[src/rtl/wb_port_arbiter.sv]
// wb_port_arbiter
// Register-file write-back stage. Selects the committing MEM/WB result from
// NUM_SRC packed sources and drives one registered write port. Results from
// long-latency side units are queued in an in-order FIFO. They are written only
// in cycles the pipeline leaves free.
//
// Ports:
//   Clk, Rst_n           clock, asynchronous active-low reset
//   MEM_WB_*             committing instruction: valid, regwrite, dest, source select, sources
//   Side_Valid/Ready     side-result handshake; Side_Reg/Side_Data carry the result
//   Query_Reg/Query_Hit  hazard lookup: a live queued entry targets Query_Reg
//   Side_Count           FIFO occupancy
//   WB_*                 registered register-file write port
module wb_port_arbiter #(
    parameter int unsigned DATA_W     = 32,
    parameter int unsigned REG_AW     = 5,
    parameter int unsigned NUM_SRC    = 3,
    parameter int unsigned FIFO_DEPTH = 4,
    localparam int unsigned SEL_W     = (NUM_SRC > 1) ? $clog2(NUM_SRC) : 1,
    localparam int unsigned CNT_W     = $clog2(FIFO_DEPTH + 1)
) (
    input  logic                      Clk,
    input  logic                      Rst_n,
    input  logic                      MEM_WB_Valid,
    input  logic                      MEM_WB_RegWrite,
    input  logic [REG_AW-1:0]         MEM_WB_WriteReg,
    input  logic [SEL_W-1:0]          MEM_WB_SrcSel,
    input  logic [NUM_SRC*DATA_W-1:0] MEM_WB_SrcData,
    input  logic                      Side_Valid,
    output logic                      Side_Ready,
    input  logic [REG_AW-1:0]         Side_Reg,
    input  logic [DATA_W-1:0]         Side_Data,
    input  logic [REG_AW-1:0]         Query_Reg,
    output logic                      Query_Hit,
    output logic [CNT_W-1:0]          Side_Count,
    output logic                      WB_RegWrite,
    output logic [REG_AW-1:0]         WB_WriteReg,
    output logic [DATA_W-1:0]         WB_WriteData
);

    localparam int unsigned PTR_W = $clog2(FIFO_DEPTH);
    localparam logic [CNT_W-1:0] FULL_CNT = CNT_W'(FIFO_DEPTH);

    logic              entLive [FIFO_DEPTH];
    logic [REG_AW-1:0] entReg  [FIFO_DEPTH];
    logic [DATA_W-1:0] entData [FIFO_DEPTH];
    logic [PTR_W-1:0]  headPtr;
    logic [PTR_W-1:0]  tailPtr;
    logic [CNT_W-1:0]  count;
    logic [CNT_W-1:0]  countNext;

    logic              pipeCommit;
    logic [DATA_W-1:0] pipeData;
    logic              headLive;
    logic              drain;
    logic              pop;
    logic              enq;

    assign pipeCommit = MEM_WB_Valid && MEM_WB_RegWrite && (MEM_WB_WriteReg != '0);

    // Out-of-range selects fall back to source 0.
    always_comb begin
        pipeData = MEM_WB_SrcData[DATA_W-1:0];
        for (int unsigned i = 1; i < NUM_SRC; i++) begin
            if (MEM_WB_SrcSel == SEL_W'(i)) begin
                pipeData = MEM_WB_SrcData[i*DATA_W +: DATA_W];
            end
        end
    end

    // Slots outside the occupied range are always dead, so no count qualifier is needed.
    assign headLive = entLive[headPtr];
    assign drain    = !pipeCommit && headLive;
    // A dead head is retired even while the pipeline owns the write port.
    assign pop      = (count != '0) && !(headLive && pipeCommit);

    // Readiness comes from the registered count only; a same-cycle pop does not free a slot.
    assign Side_Ready = (count != FULL_CNT);
    // Writes to r0 are accepted but dropped.
    assign enq        = Side_Valid && Side_Ready && (Side_Reg != '0);
    assign countNext  = count + CNT_W'(enq) - CNT_W'(pop);
    assign Side_Count = count;

    always_comb begin
        Query_Hit = 1'b0;
        for (int unsigned i = 0; i < FIFO_DEPTH; i++) begin
            if (entLive[i] && (entReg[i] == Query_Reg)) begin
                Query_Hit = 1'b1;
            end
        end
        if (Query_Reg == '0) begin
            Query_Hit = 1'b0;
        end
    end

    always_ff @(posedge Clk or negedge Rst_n) begin
        if (!Rst_n) begin
            for (int unsigned i = 0; i < FIFO_DEPTH; i++) begin
                entLive[i] <= 1'b0;
                entReg[i]  <= '0;
                entData[i] <= '0;
            end
            headPtr      <= '0;
            tailPtr      <= '0;
            count        <= '0;
            WB_RegWrite  <= 1'b0;
            WB_WriteReg  <= '0;
            WB_WriteData <= '0;
        end else begin
            // The pipeline write is newer than any queued result for the same register.
            if (pipeCommit) begin
                for (int unsigned i = 0; i < FIFO_DEPTH; i++) begin
                    if (entReg[i] == MEM_WB_WriteReg) begin
                        entLive[i] <= 1'b0;
                    end
                end
            end
            if (pop) begin
                entLive[headPtr] <= 1'b0;
                headPtr          <= headPtr + PTR_W'(1);
            end
            // Placed after the squash so a same-cycle side result to that register stays live.
            if (enq) begin
                entLive[tailPtr] <= 1'b1;
                entReg[tailPtr]  <= Side_Reg;
                entData[tailPtr] <= Side_Data;
                tailPtr          <= tailPtr + PTR_W'(1);
            end
            count <= countNext;

            if (pipeCommit) begin
                WB_RegWrite  <= 1'b1;
                WB_WriteReg  <= MEM_WB_WriteReg;
                WB_WriteData <= pipeData;
            end else if (drain) begin
                WB_RegWrite  <= 1'b1;
                WB_WriteReg  <= entReg[headPtr];
                WB_WriteData <= entData[headPtr];
            end else begin
                WB_RegWrite  <= 1'b0;
            end
        end
    end

endmodule

[config.mk]
export PLATFORM = asap7
export DESIGN_NAME = wb_port_arbiter
export DESIGN_NICKNAME = d
export VERILOG_FILES = /design/src/rtl/wb_port_arbiter.sv
export SDC_FILE = /design/constraint.sdc
export NUM_CORES = 1
export LEC_CHECK = 0
export BUFFER_PORTS_ARGS = -buffer_cell BUFx2_ASAP7_75t_R
export CAP_MARGIN = 20
export CELL_PAD_IN_SITES_DETAIL_PLACEMENT = 0
export CELL_PAD_IN_SITES_GLOBAL_PLACEMENT = 2
export CORE_MARGIN = 1
export CORE_UTILIZATION = 41
export CORNER = TC
export DETAILED_ROUTE_END_ITERATION = 10
export PLACE_DENSITY_LB_ADDON = 0.1
export SYNTH_ARGS = -nofsm -noshare
export SYNTH_HDL_FRONTEND = slang
export SYNTH_SLANG_ARGS = --single-unit
[constraint.sdc]
# times in ps, capacitances in fF
create_clock -name Clk -period 886 [get_ports Clk]
set_input_delay 132.9 -clock Clk [delete_from_list [all_inputs] [get_ports Clk]]
set_output_delay 132.9 -clock Clk [all_outputs]
set_load 0.5 [all_outputs]
==> results of run 1 <==
cells by family after synthesis:
| kind of cell | after synthesis | synth area share [%] |
|---|---|---|
| AO/OA/AOI/OAI | 457 | 25.85 |
| XOR/XNOR | 38 | 3.451 |
| adder cells (fa/ha/maj) | 1 | 0.1156 |
| buffers and inverters | 287 | 9.965 |
| flip-flops | 197 | 42.29 |
| other | 1 | 0.02477 |
| AND/OR/NAND/NOR | 361 | 18.30 |
worst register-to-register path: stages (launching register included):
cell,delay [ps]
DFFASRHQNx1,84
NAND2x1,29
OA211x2,117
AND3x1,141
BUFx3,71
AND2x2,35
AO21x1,15
layout make-up:
type	instances	share of cell area, %
multi-input combinational	857	41.88
sequential	197	37.12
timing repair buffer	207	7.920
tie	197	4.283
inverter	178	3.870
clock buffer	27	2.536
tap	152	2.203
clock inverter	5	0.1884
state kept, by name, summed over array words and instances, names as in the netlist:
name / count
WB_RegWrite: 1
WB_WriteData: 32
Side_Count: 3
entData: 128
headPtr: 2
tailPtr: 2
entReg: 20
WB_WriteReg: 5
entLive: 4
power by group through the flow:
stage	registers, mW	logic [mW]	clock network [mW]
2_1_floorplan	0.532	0.764	0
3_3_place_gp	0.553	0.852	0
3_5_place_dp	0.553	0.856	0
4_1_cts	0.547	0.859	0.215
5_1_grt	0.554	0.904	0.222
6_report	0.546	0.857	0.212
layer usage:
layer,share of wire [%],track usage (%),vias up
M7,0,0,-
M6,0,0,0
M5,2.1,1.871,0
M4,8.7,2.567,98
M3,44,18.41,706
M2,45,26.88,7375
M1,-,-,4884
path summary, 6_finish.rpt:
path                                                  to  slack, ps  cells after the start
worst max-delay path             entData[68]$_DFFE_PN0P_        367                      6
worst min-delay path               entReg[8]$_DFFE_PN0P_         49                      1
worst max register to register  entData[107]$_DFFE_PN0P_        373                      6
worst min register to register   entData[17]$_DFFE_PN0P_         69                      2
max in group asynchronous        entData[22]$_DFFE_PN0P_        652                      3
min in group Clk                 entData[17]$_DFFE_PN0P_         69                      2
cell usage after synthesis (2+ instances only):
library cell    n  share of area [%]
AND2x2         61                3.0
AND3x1         40                2.0
AND4x1          3               0.17
AO21x1        232                 11
AO21x2         10               0.58
AO32x1          4               0.26
AOI21x1         3               0.20
BUFx12f         4               0.59
BUFx2          75                3.1
BUFx3          17               0.84
BUFx4f          3               0.20
BUFx6f         10               0.83
DFFASRHQNx1   197                 42
INVx1         178                4.4
NAND2x1       114                5.6
NAND3x1         2               0.18
NOR2x1         75                3.7
OA211x2       108                7.1
OA21x2         80                4.6
OA222x2         2               0.20
OAI21x1        13               0.86
OR2x2          11               0.54
OR3x1          40                2.0
OR4x1           5               0.29
OR5x1           6               0.40
XNOR2x2        21                1.9
XOR2x2         17                1.5
==> results.yml, run 1 <==
power_and_ir_drop:
  ir_drop_uv: 2727
  pwr-share-clk_pct: 13.2
  comb_power_share_pct: 53.1
  p_seq_share_pct: 33.8
  cellPowerDensity_nw_per_um2: 8027
  p_sw_share_pct: 36.27
  p_int_mw: 1.029
  total_power_mw: 1.615
  p_leak_nw: 133.2
  p_sw_mw: 0.5859
sta:
  final_max_slew_viol_count: 0
  worst_slew_pin_slew_ps: 233.2
  rsz0062_at_grt: "no"
  report.final.hold_viol_count: 0
  fin_hold_ws_ps: 49.07
  relSlewSlack_pct: 27.13
  timing.fmax_ghz: 1.925
  fin_crit_ps: 519.4
  setup_ws_ps: 366.6
  fin_skew_ps: 5.972
  finalSetupViolations: 0
  finalSetupTns_ps: 0
  post-route-period-util_pct: 58.63
clocking:
  postCtsHoldBufs: 0
  htreeDepth: 4
  cts.sinks: 197
  cts-buffers-inserted: 17
  clock_path_buffers: 2
  cts_resized: 0
  root_buffer: "BUFx4"
  cts_setup_buffers: 0
  clk_pin_slew_ps: 19
  cts_tree: "done"
  insertion_delay_ps: 88
grt:
  grt_pass1_vias: 11580
  grt_max_degree: 143
  overflow: 0
  grtUsageTotal_pct: 10.08
  grt_pass1_wl_mm: 6.537
finish:
  register_area_sq_um: 74.68
  multi_input_area_sq_um: 84.27
  layout_commonest_cell: "AO21x1"
  post_route_cells_drive_above_1_share_pct: 33.27
  design_area_sq_um: 201.2
  diodes: 0
  areaGrowthSynthToFinish_pct: 13.94
  utilization_pct: 47.41
  layout_common_cells: "232 x AO21x1, 197 x DFFASRHQNx1, 197 x TIEHIx1"
  layout.cells.non_filler: 1820
  nFillCells: 2380
  final_nets: 1806
setup_path:
  crit_family: "compound AO/OA/AOI/OAI gates"
  reg2reg_from: "Side_Count[1]$_DFF_PN0_"
  criticalPathCategory: "in -> reg"
  cp-start-kind: "input pin"
  critPathSlowestCell: "OA211x2"
  arrival_ps: 581
  max_stage_delay_ps: 109
  end_kind: "flip-flop"
  crit_start: "Side_Reg[4]"
  cp_num_buf_inv: 2
  required_ps: 947
  path_cells: "BUFx2 > OR5x1 > OA211x2 > NAND3x2 > BUFx6f > OA21x2"
  cp_max_fo: 64
place:
  numPortBuffers: 192
  place_ws_ps: 310.8
  dp_cells: 1787
  hpwlAfterDp_mm: 2.851
  gp_congestion: 0.5456
  placed_area_sq_um: 195.3
detailed_routing:
  drt_first_pass_iters: 4
  drt_iter0_drc: 293
  wl_m3_mm: 1.928
  ant_nets: 0
  wl_per_cell_um: 2.401
  via_per_inst: 7.177
  route.m4.wl_um: 380
  via_count: 13060
  routed_wl_mm: 4.370
  drt-m2-wl_mm: 1.969
  drc: 0
die:
  die_x_um: 22.75
  num_rows: 76
  fp.dieH_um: 22.75
  pin_count: 193
  die_area_sq_um: 517.7
  initial_core_util_pct: 41.61
  coreArea_sq_um: 424.4
synthesis:
  async_reset_ff_share_pct: 100.0
  synth-seq-cells: 197
  synthFlopType: "DFFASRHQNx1"
  syn-cell-area_sq_um: 176.6
  ys_warn_count: 1
  synthCells: 1342
  synth_cell_types: 38
  syn_area_per_cell_sq_um: 0.1316
  yosysSeqAreaShare_pct: 42.29
run_status:
  status: "finished clean"
job:
  maxCapViolCount: 0
hold_path:
  hold_path_class: "in -> async"
(Power assumes the default switching activity.)
==> run 2: changes to the inputs <==
Settings changed: CORE_UTILIZATION 41 to 35.
Clock period 886 ps to 476 ps, I/O delays scaled along.
==> run 2 against run 1 <==
Compared with the run above: wire length up 7.0%; critical path depth unchanged; utilization down 6.1 points; worst setup slack worse by 280 ps; die area up 16%; clock power up 130%; design area up 1.9%; flip-flop and latch count unchanged; power up 94%; global-route usage down 0.61 points; register-to-register slack worse by 270 ps; combinational power up 90%.
==> results.yml, run 2 (synthesis results as in run 1) <==
power_and_ir_drop:
  p_sw_mw: 1.140
  cellPowerDensity_nw_per_um2: 15260
  ir_drop_uv: 5287
  p_seq_share_pct: 32.5
  p_int_mw: 1.987
  comb_power_share_pct: 52.0
  p_sw_share_pct: 36.45
  p_leak_nw: 138.8
  pwr-share-clk_pct: 15.5
  total_power_mw: 3.127
sta:
  worst_slew_pin_slew_ps: 250.2
  final_max_slew_viol_count: 0
  post-route-period-util_pct: 82.57
  finalSetupViolations: 0
  fin_skew_ps: 7.139
  report.final.hold_viol_count: 0
  fin_crit_ps: 393.0
  finalSetupTns_ps: 0
  timing.fmax_ghz: 2.544
  rsz0062_at_grt: "no"
  relSlewSlack_pct: 21.83
clocking:
  insertion_delay_ps: 82
  cts-buffers-inserted: 17
  cts.sinks: 197
  clock_path_buffers: 2
  cts_tree: "done"
  root_buffer: "BUFx8"
  clk_pin_slew_ps: 16
  htreeDepth: 4
detailed_routing:
  routed_wl_mm: 4.676
  drt_first_pass_iters: 4
  drt_iter0_drc: 337
  via_per_inst: 7.142
  drt-m2-wl_mm: 2.080
  wl_per_cell_um: 2.530
  via_count: 13200
  route.m4.wl_um: 359
  ant_nets: 0
  wl_m3_mm: 2.129
  drc: 0
finish:
  nFillCells: 2635
  reg_top3: "entData: 128 flops, WB_WriteData: 32 flops, entReg: 20 flops"
  largest_register_ffs: 128
  diodes: 0
  layout_commonest_cell: "AO21x1"
  layout_common_cells: "232 x AO21x1, 197 x DFFASRHQNx1, 197 x TIEHIx1"
  areaGrowthSynthToFinish_pct: 16.07
  post_route_cells_drive_above_1_share_pct: 33.91
  design_area_sq_um: 205.0
  largest-register: "entData"
  final_nets: 1822
place:
  gp_congestion: 0.5655
  hpwlAfterDp_mm: 3.160
  numPortBuffers: 192
  placed_area_sq_um: 197.3
die:
  fp.dieH_um: 24.46
  coreArea_sq_um: 496.2
  num_rows: 82
  die_area_sq_um: 598.4
  initial_core_util_pct: 35.59
  pin_count: 193
  die_x_um: 24.46
grt:
  grt_pass1_vias: 11940
  grt_max_degree: 135
  grt_pass1_wl_mm: 6.973
  overflow: 0
  grtUsageTotal_pct: 9.471
setup_path:
  crit_family: "flip-flops"
  max_stage_delay_ps: 87
  path_cells: "OA222x2 > AND4x1 > AND3x1 > AO21x1 > OA21x2 > BUFx2"
  cp-start-kind: "flip-flop"
  rrSetupSlack_ps: 99
  critPathSlowestCell: "DFFASRHQNx1"
  arrival_ps: 322
  criticalPathCategory: "reg -> out"
  cp_num_buf_inv: 1
  end_kind: "output port"
  required_ps: 405
  cp_max_fo: 5
job:
  maxCapViolCount: 0
hold_path:
  hold_path_class: "in -> reg"
run_status:
  status: "finished clean"
[run 2: per-stage QoR]
| stage | setup WS (ps) | util [%] | hold slack, ps | instances |
|---|---|---|---|---|
| after floorplan | 119.6 | - | 50.24 | 1538 |
| after global placement | 100.7 | 39.76 | 68.38 | 1813 |
| after detailed placement | 98.25 | 39.76 | 68.33 | 1813 |
| after CTS | 81.10 | 41.23 | 10.52 | 1847 |
| after global routing | 75.16 | 41.31 | 9.054 | 1848 |
| final | 82.96 | 41.31 | 13.96 | 1848 |
[run 2: area by class of cell]
| class | count | area [sq um] | share of cell area [%] |
|---|---|---|---|
| multi-input combinational | 857 | 84.27 | 41.11 |
| sequential | 197 | 74.68 | 36.43 |
| timing repair buffer | 223 | 17.71 | 8.642 |
| tie | 197 | 8.617 | 4.204 |
| inverter | 178 | 7.786 | 3.798 |
| clock buffer | 23 | 6.109 | 2.980 |
| tap | 164 | 4.782 | 2.333 |
| clock inverter | 9 | 1.021 | 0.4979 |
[run 2: final timing paths]
path                                    startpoint                           end  depth (start not counted)
hold reg to reg            entData[65]$_DFFE_PN0P_       entData[65]$_DFFE_PN0P_                          2
hold / removal                       Side_Data[22]       entData[54]$_DFFE_PN0P_                          2
min in group asynchronous                    Rst_n        entReg[13]$_DFFE_PN0P_                          3
max in group asynchronous                    Rst_n       entData[82]$_DFFE_PN0P_                          4
setup reg to reg            headPtr[0]$_DFFE_PN0P_  WB_WriteData[23]$_DFFE_PN0P_                          6
setup / recovery            entReg[11]$_DFFE_PN0P_                     Query_Hit                          6
[run 2: timing repair]
action	in CTS	in global routing
resized for setup	0	0
setup buffers	0	0
hold buffers	2	0
endpoints found under the setup margin	0	0
hold endpoints to repair	4	0
[run 2: metal layers]
layer / part of all wire [%] / vias up / track usage [%]
M1: - / 4915 / -
M2: 44 / 7557 / 24.40
M3: 46 / 634 / 17.81
M4: 7.7 / 93 / 2.188
M5: 2.3 / 0 / 2.113
M6: 0 / 0 / 0
M7: 0 / - / 0
[run 2: power groups by stage]
stage / combinational [mW] / clock, mW / sequential (mW)
after detailed placement: 1.63 / 0 / 1.03
after floorplan: 1.42 / 0 / 0.991
final: 1.63 / 0.484 / 1.02
after CTS: 1.63 / 0.491 / 1.02
after global placement: 1.62 / 0 / 1.03
after global routing: 1.71 / 0.507 / 1.03
==> run 3: changes to the inputs <==
Clock period 476 ps to 346 ps, I/O delays scaled along.
==> run 3 against run 2 <==
Compared with the run above: the run now ends with setup timing unresolved; die area unchanged; critical path depth unchanged; clock power increased by 39%; non-clock buffer count increased by 69; power increased by 39%; first-iteration DRC count decreased by 20%; worst hold slack got worse by 7.7 ps; count of clock-buffer cells in the layout decreased by 1; critical path type unchanged; critical endpoint unchanged; largest cell class unchanged; largest power group unchanged; highest routed layer unchanged.
==> results.yml, run 3 (synthesis results as in run 1) <==
finish:
  layout_common_cells: "232 x AO21x1, 230 x BUFx2, 197 x DFFASRHQNx1, 197 x TIEHIx1, 177 x INVx1"
  reg_top3: "entData: 128 flops, WB_WriteData: 32 flops, entReg: 20 flops"
  largest_register_ffs: 128
  final_nets: 1891
  nFillCells: 2681
  design_area_sq_um: 210.7
  largest-register: "entData"
  layout_commonest_cell: "AO21x1"
  diodes: 0
  areaGrowthSynthToFinish_pct: 19.31
  post_route_cells_drive_above_1_share_pct: 36.57
detailed_routing:
  via_per_inst: 7.082
  drt-m2-wl_mm: 2.056
  drt_first_pass_iters: 4
  drt_iter0_drc: 268
  via_count: 13580
  routed_wl_mm: 4.861
  wl_m3_mm: 2.306
  ant_nets: 0
  route.m4.wl_um: 383
  drc: 0
  wl_per_cell_um: 2.536
hold_path:
  min_delay_path_depth: 2
  hold_path_class: "in -> reg"
run_status:
  status: "finished, violations left"
  violations: "setup timing"
setup_path:
  cp_max_fo: 3
  max_stage_delay_ps: 69
  criticalPathCategory: "reg -> out"
  rrSetupSlack_ps: 11
  reg2reg_depth: 7
  end_kind: "output port"
  crit_family: "compound AO/OA/AOI/OAI gates"
  cp-start-kind: "flip-flop"
  cp.depth: 6
  cp_num_buf_inv: 1
  required_ps: 294
  arrival_ps: 297
  path_cells: "OA222x2 > AND4x1 > AND3x1 > AO21x1 > OA21x2 > BUFx3"
  critPathSlowestCell: "DFFASRHQNx1"
power_and_ir_drop:
  ir_drop_uv: 5738
  p_sw_mw: 1.573
  pwr-share-clk_pct: 15.4
  p_leak_nw: 146.0
  p_seq_share_pct: 31.4
  p_sw_share_pct: 36.10
  total_power_mw: 4.357
  p_int_mw: 2.784
  cellPowerDensity_nw_per_um2: 20680
  comb_power_share_pct: 53.2
die:
  die_x_um: 24.46
  pin_count: 193
  die_area_sq_um: 598.4
  coreArea_sq_um: 496.2
  fp.dieH_um: 24.46
  initial_core_util_pct: 35.59
  num_rows: 82
sta:
  report.final.hold_viol_count: 0
  setup_ws_ps: -2.734
  post-route-period-util_pct: 100.8
  worst_slew_pin_slew_ps: 175.2
  fin_skew_ps: 7.943
  fin_hold_ws_ps: 6.265
  final_max_slew_viol_count: 0
  rsz0062_at_grt: "yes"
  relSlewSlack_pct: 45.25
  finalSetupViolations: 1
  timing.fmax_ghz: 2.868
  fin_crit_ps: 348.7
clocking:
  cts_tree: "done"
  htreeDepth: 4
  clk_pin_slew_ps: 15
  cts-buffers-inserted: 17
  root_buffer: "BUFx8"
  clock_path_buffers: 2
  insertion_delay_ps: 82
  cts.sinks: 197
grt:
  grtUsageTotal_pct: 9.831
  overflow: 0
  grt_max_degree: 90
  grt_pass1_wl_mm: 7.174
  grt_pass1_vias: 12050
place:
  hpwlAfterDp_mm: 3.255
  numPortBuffers: 192
  gp_congestion: 0.5685
  placed_area_sq_um: 200.2
job:
  maxCapViolCount: 0
## run 3: cell count changes in the layout (fill, tap and decap cells not counted), moves of 2 or more
cell	change
BUFx2	+34
BUFx3	+23
BUFx6f	+7
BUFx8	+2
## run 3: what timing repair did
| item | in CTS | in global routing |
|---|---|---|
| hold buffers | 37 | 2 |
| setup buffers | 3 | 4 |
| endpoints found under the setup margin | 10 | 31 |
| gates cloned | 0 | 0 |
| resized for setup | 3 | 3 |
| hold endpoints to repair | 116 | 4 |
| pin swaps | 3 | 2 |
## run 3: per-stage QoR
step / setup slack, ps / std cells / setup TNS [ps] / utilization (%)
final: -2.734 / 1917 / -2.734 / 42.47
after global routing: -14.02 / 1917 / -14.02 / 42.47
after CTS: -7.247 / 1911 / -7.247 / 42.36
after detailed placement: 0.5542 / 1839 / 0 / 40.35
after global placement: 4.963 / 1839 / 0 / 40.35
after floorplan: 0.1596 / 1538 / 0 / -
## run 3: final timing paths
kind / startpoint / to
worst max-delay path: entReg[13]$_DFFE_PN0P_ / Query_Hit
worst min-delay path: MEM_WB_Valid / WB_WriteReg[4]$_DFFE_PN0P_
worst max register to register: headPtr[0]$_DFFE_PN0P_ / WB_WriteData[5]$_DFFE_PN0P_
worst min register to register: entData[72]$_DFFE_PN0P_ / entData[72]$_DFFE_PN0P_
max in group asynchronous: Rst_n / entData[12]$_DFFE_PN0P_
min in group asynchronous: Rst_n / entData[96]$_DFFE_PN0P_
## run 3: power groups by stage
stage               Combinational (mW)  Clock (mW)  Sequential (mW)
finish                            2.32       0.671             1.37
global route                      2.45       0.701             1.39
CTS                               2.33       0.681             1.37
detailed placement                2.30           0             1.39
global placement                  2.29           0             1.39
floorplan                         1.96           0             1.36
## run 3: cell type report
cell class | instances | area [sq um] | share of cell area, %
clock buffers | 22 | 6.109 | 2.899
repair buffers | 292 | 23.58 | 11.19
inverters | 178 | 7.800 | 3.702
clock inverters | 10 | 0.8602 | 0.4083
multi-input cells | 857 | 84.27 | 40.00
flip-flops and latches | 197 | 74.68 | 35.44
well taps | 164 | 4.782 | 2.270
tie cells | 197 | 8.617 | 4.090
## run 3: layer usage
layer,share of wire [%],global-route usage [%],up-vias
M7,0,0,-
M6,0,0,0
M3,47,19.43,687
M1,-,-,5053
M5,2.4,2.174,0
M4,7.9,2.495,101
M2,42,23.97,7735
## run 3: worst register-to-register path, stage by stage (launching register included)
cell and delay, ps:
DFFASRHQNx1 82, BUFx6f 51, INVx1 44, BUFx3 46
OAI21x1 24, AO21x1 25, OA21x2 23, AO21x1 18
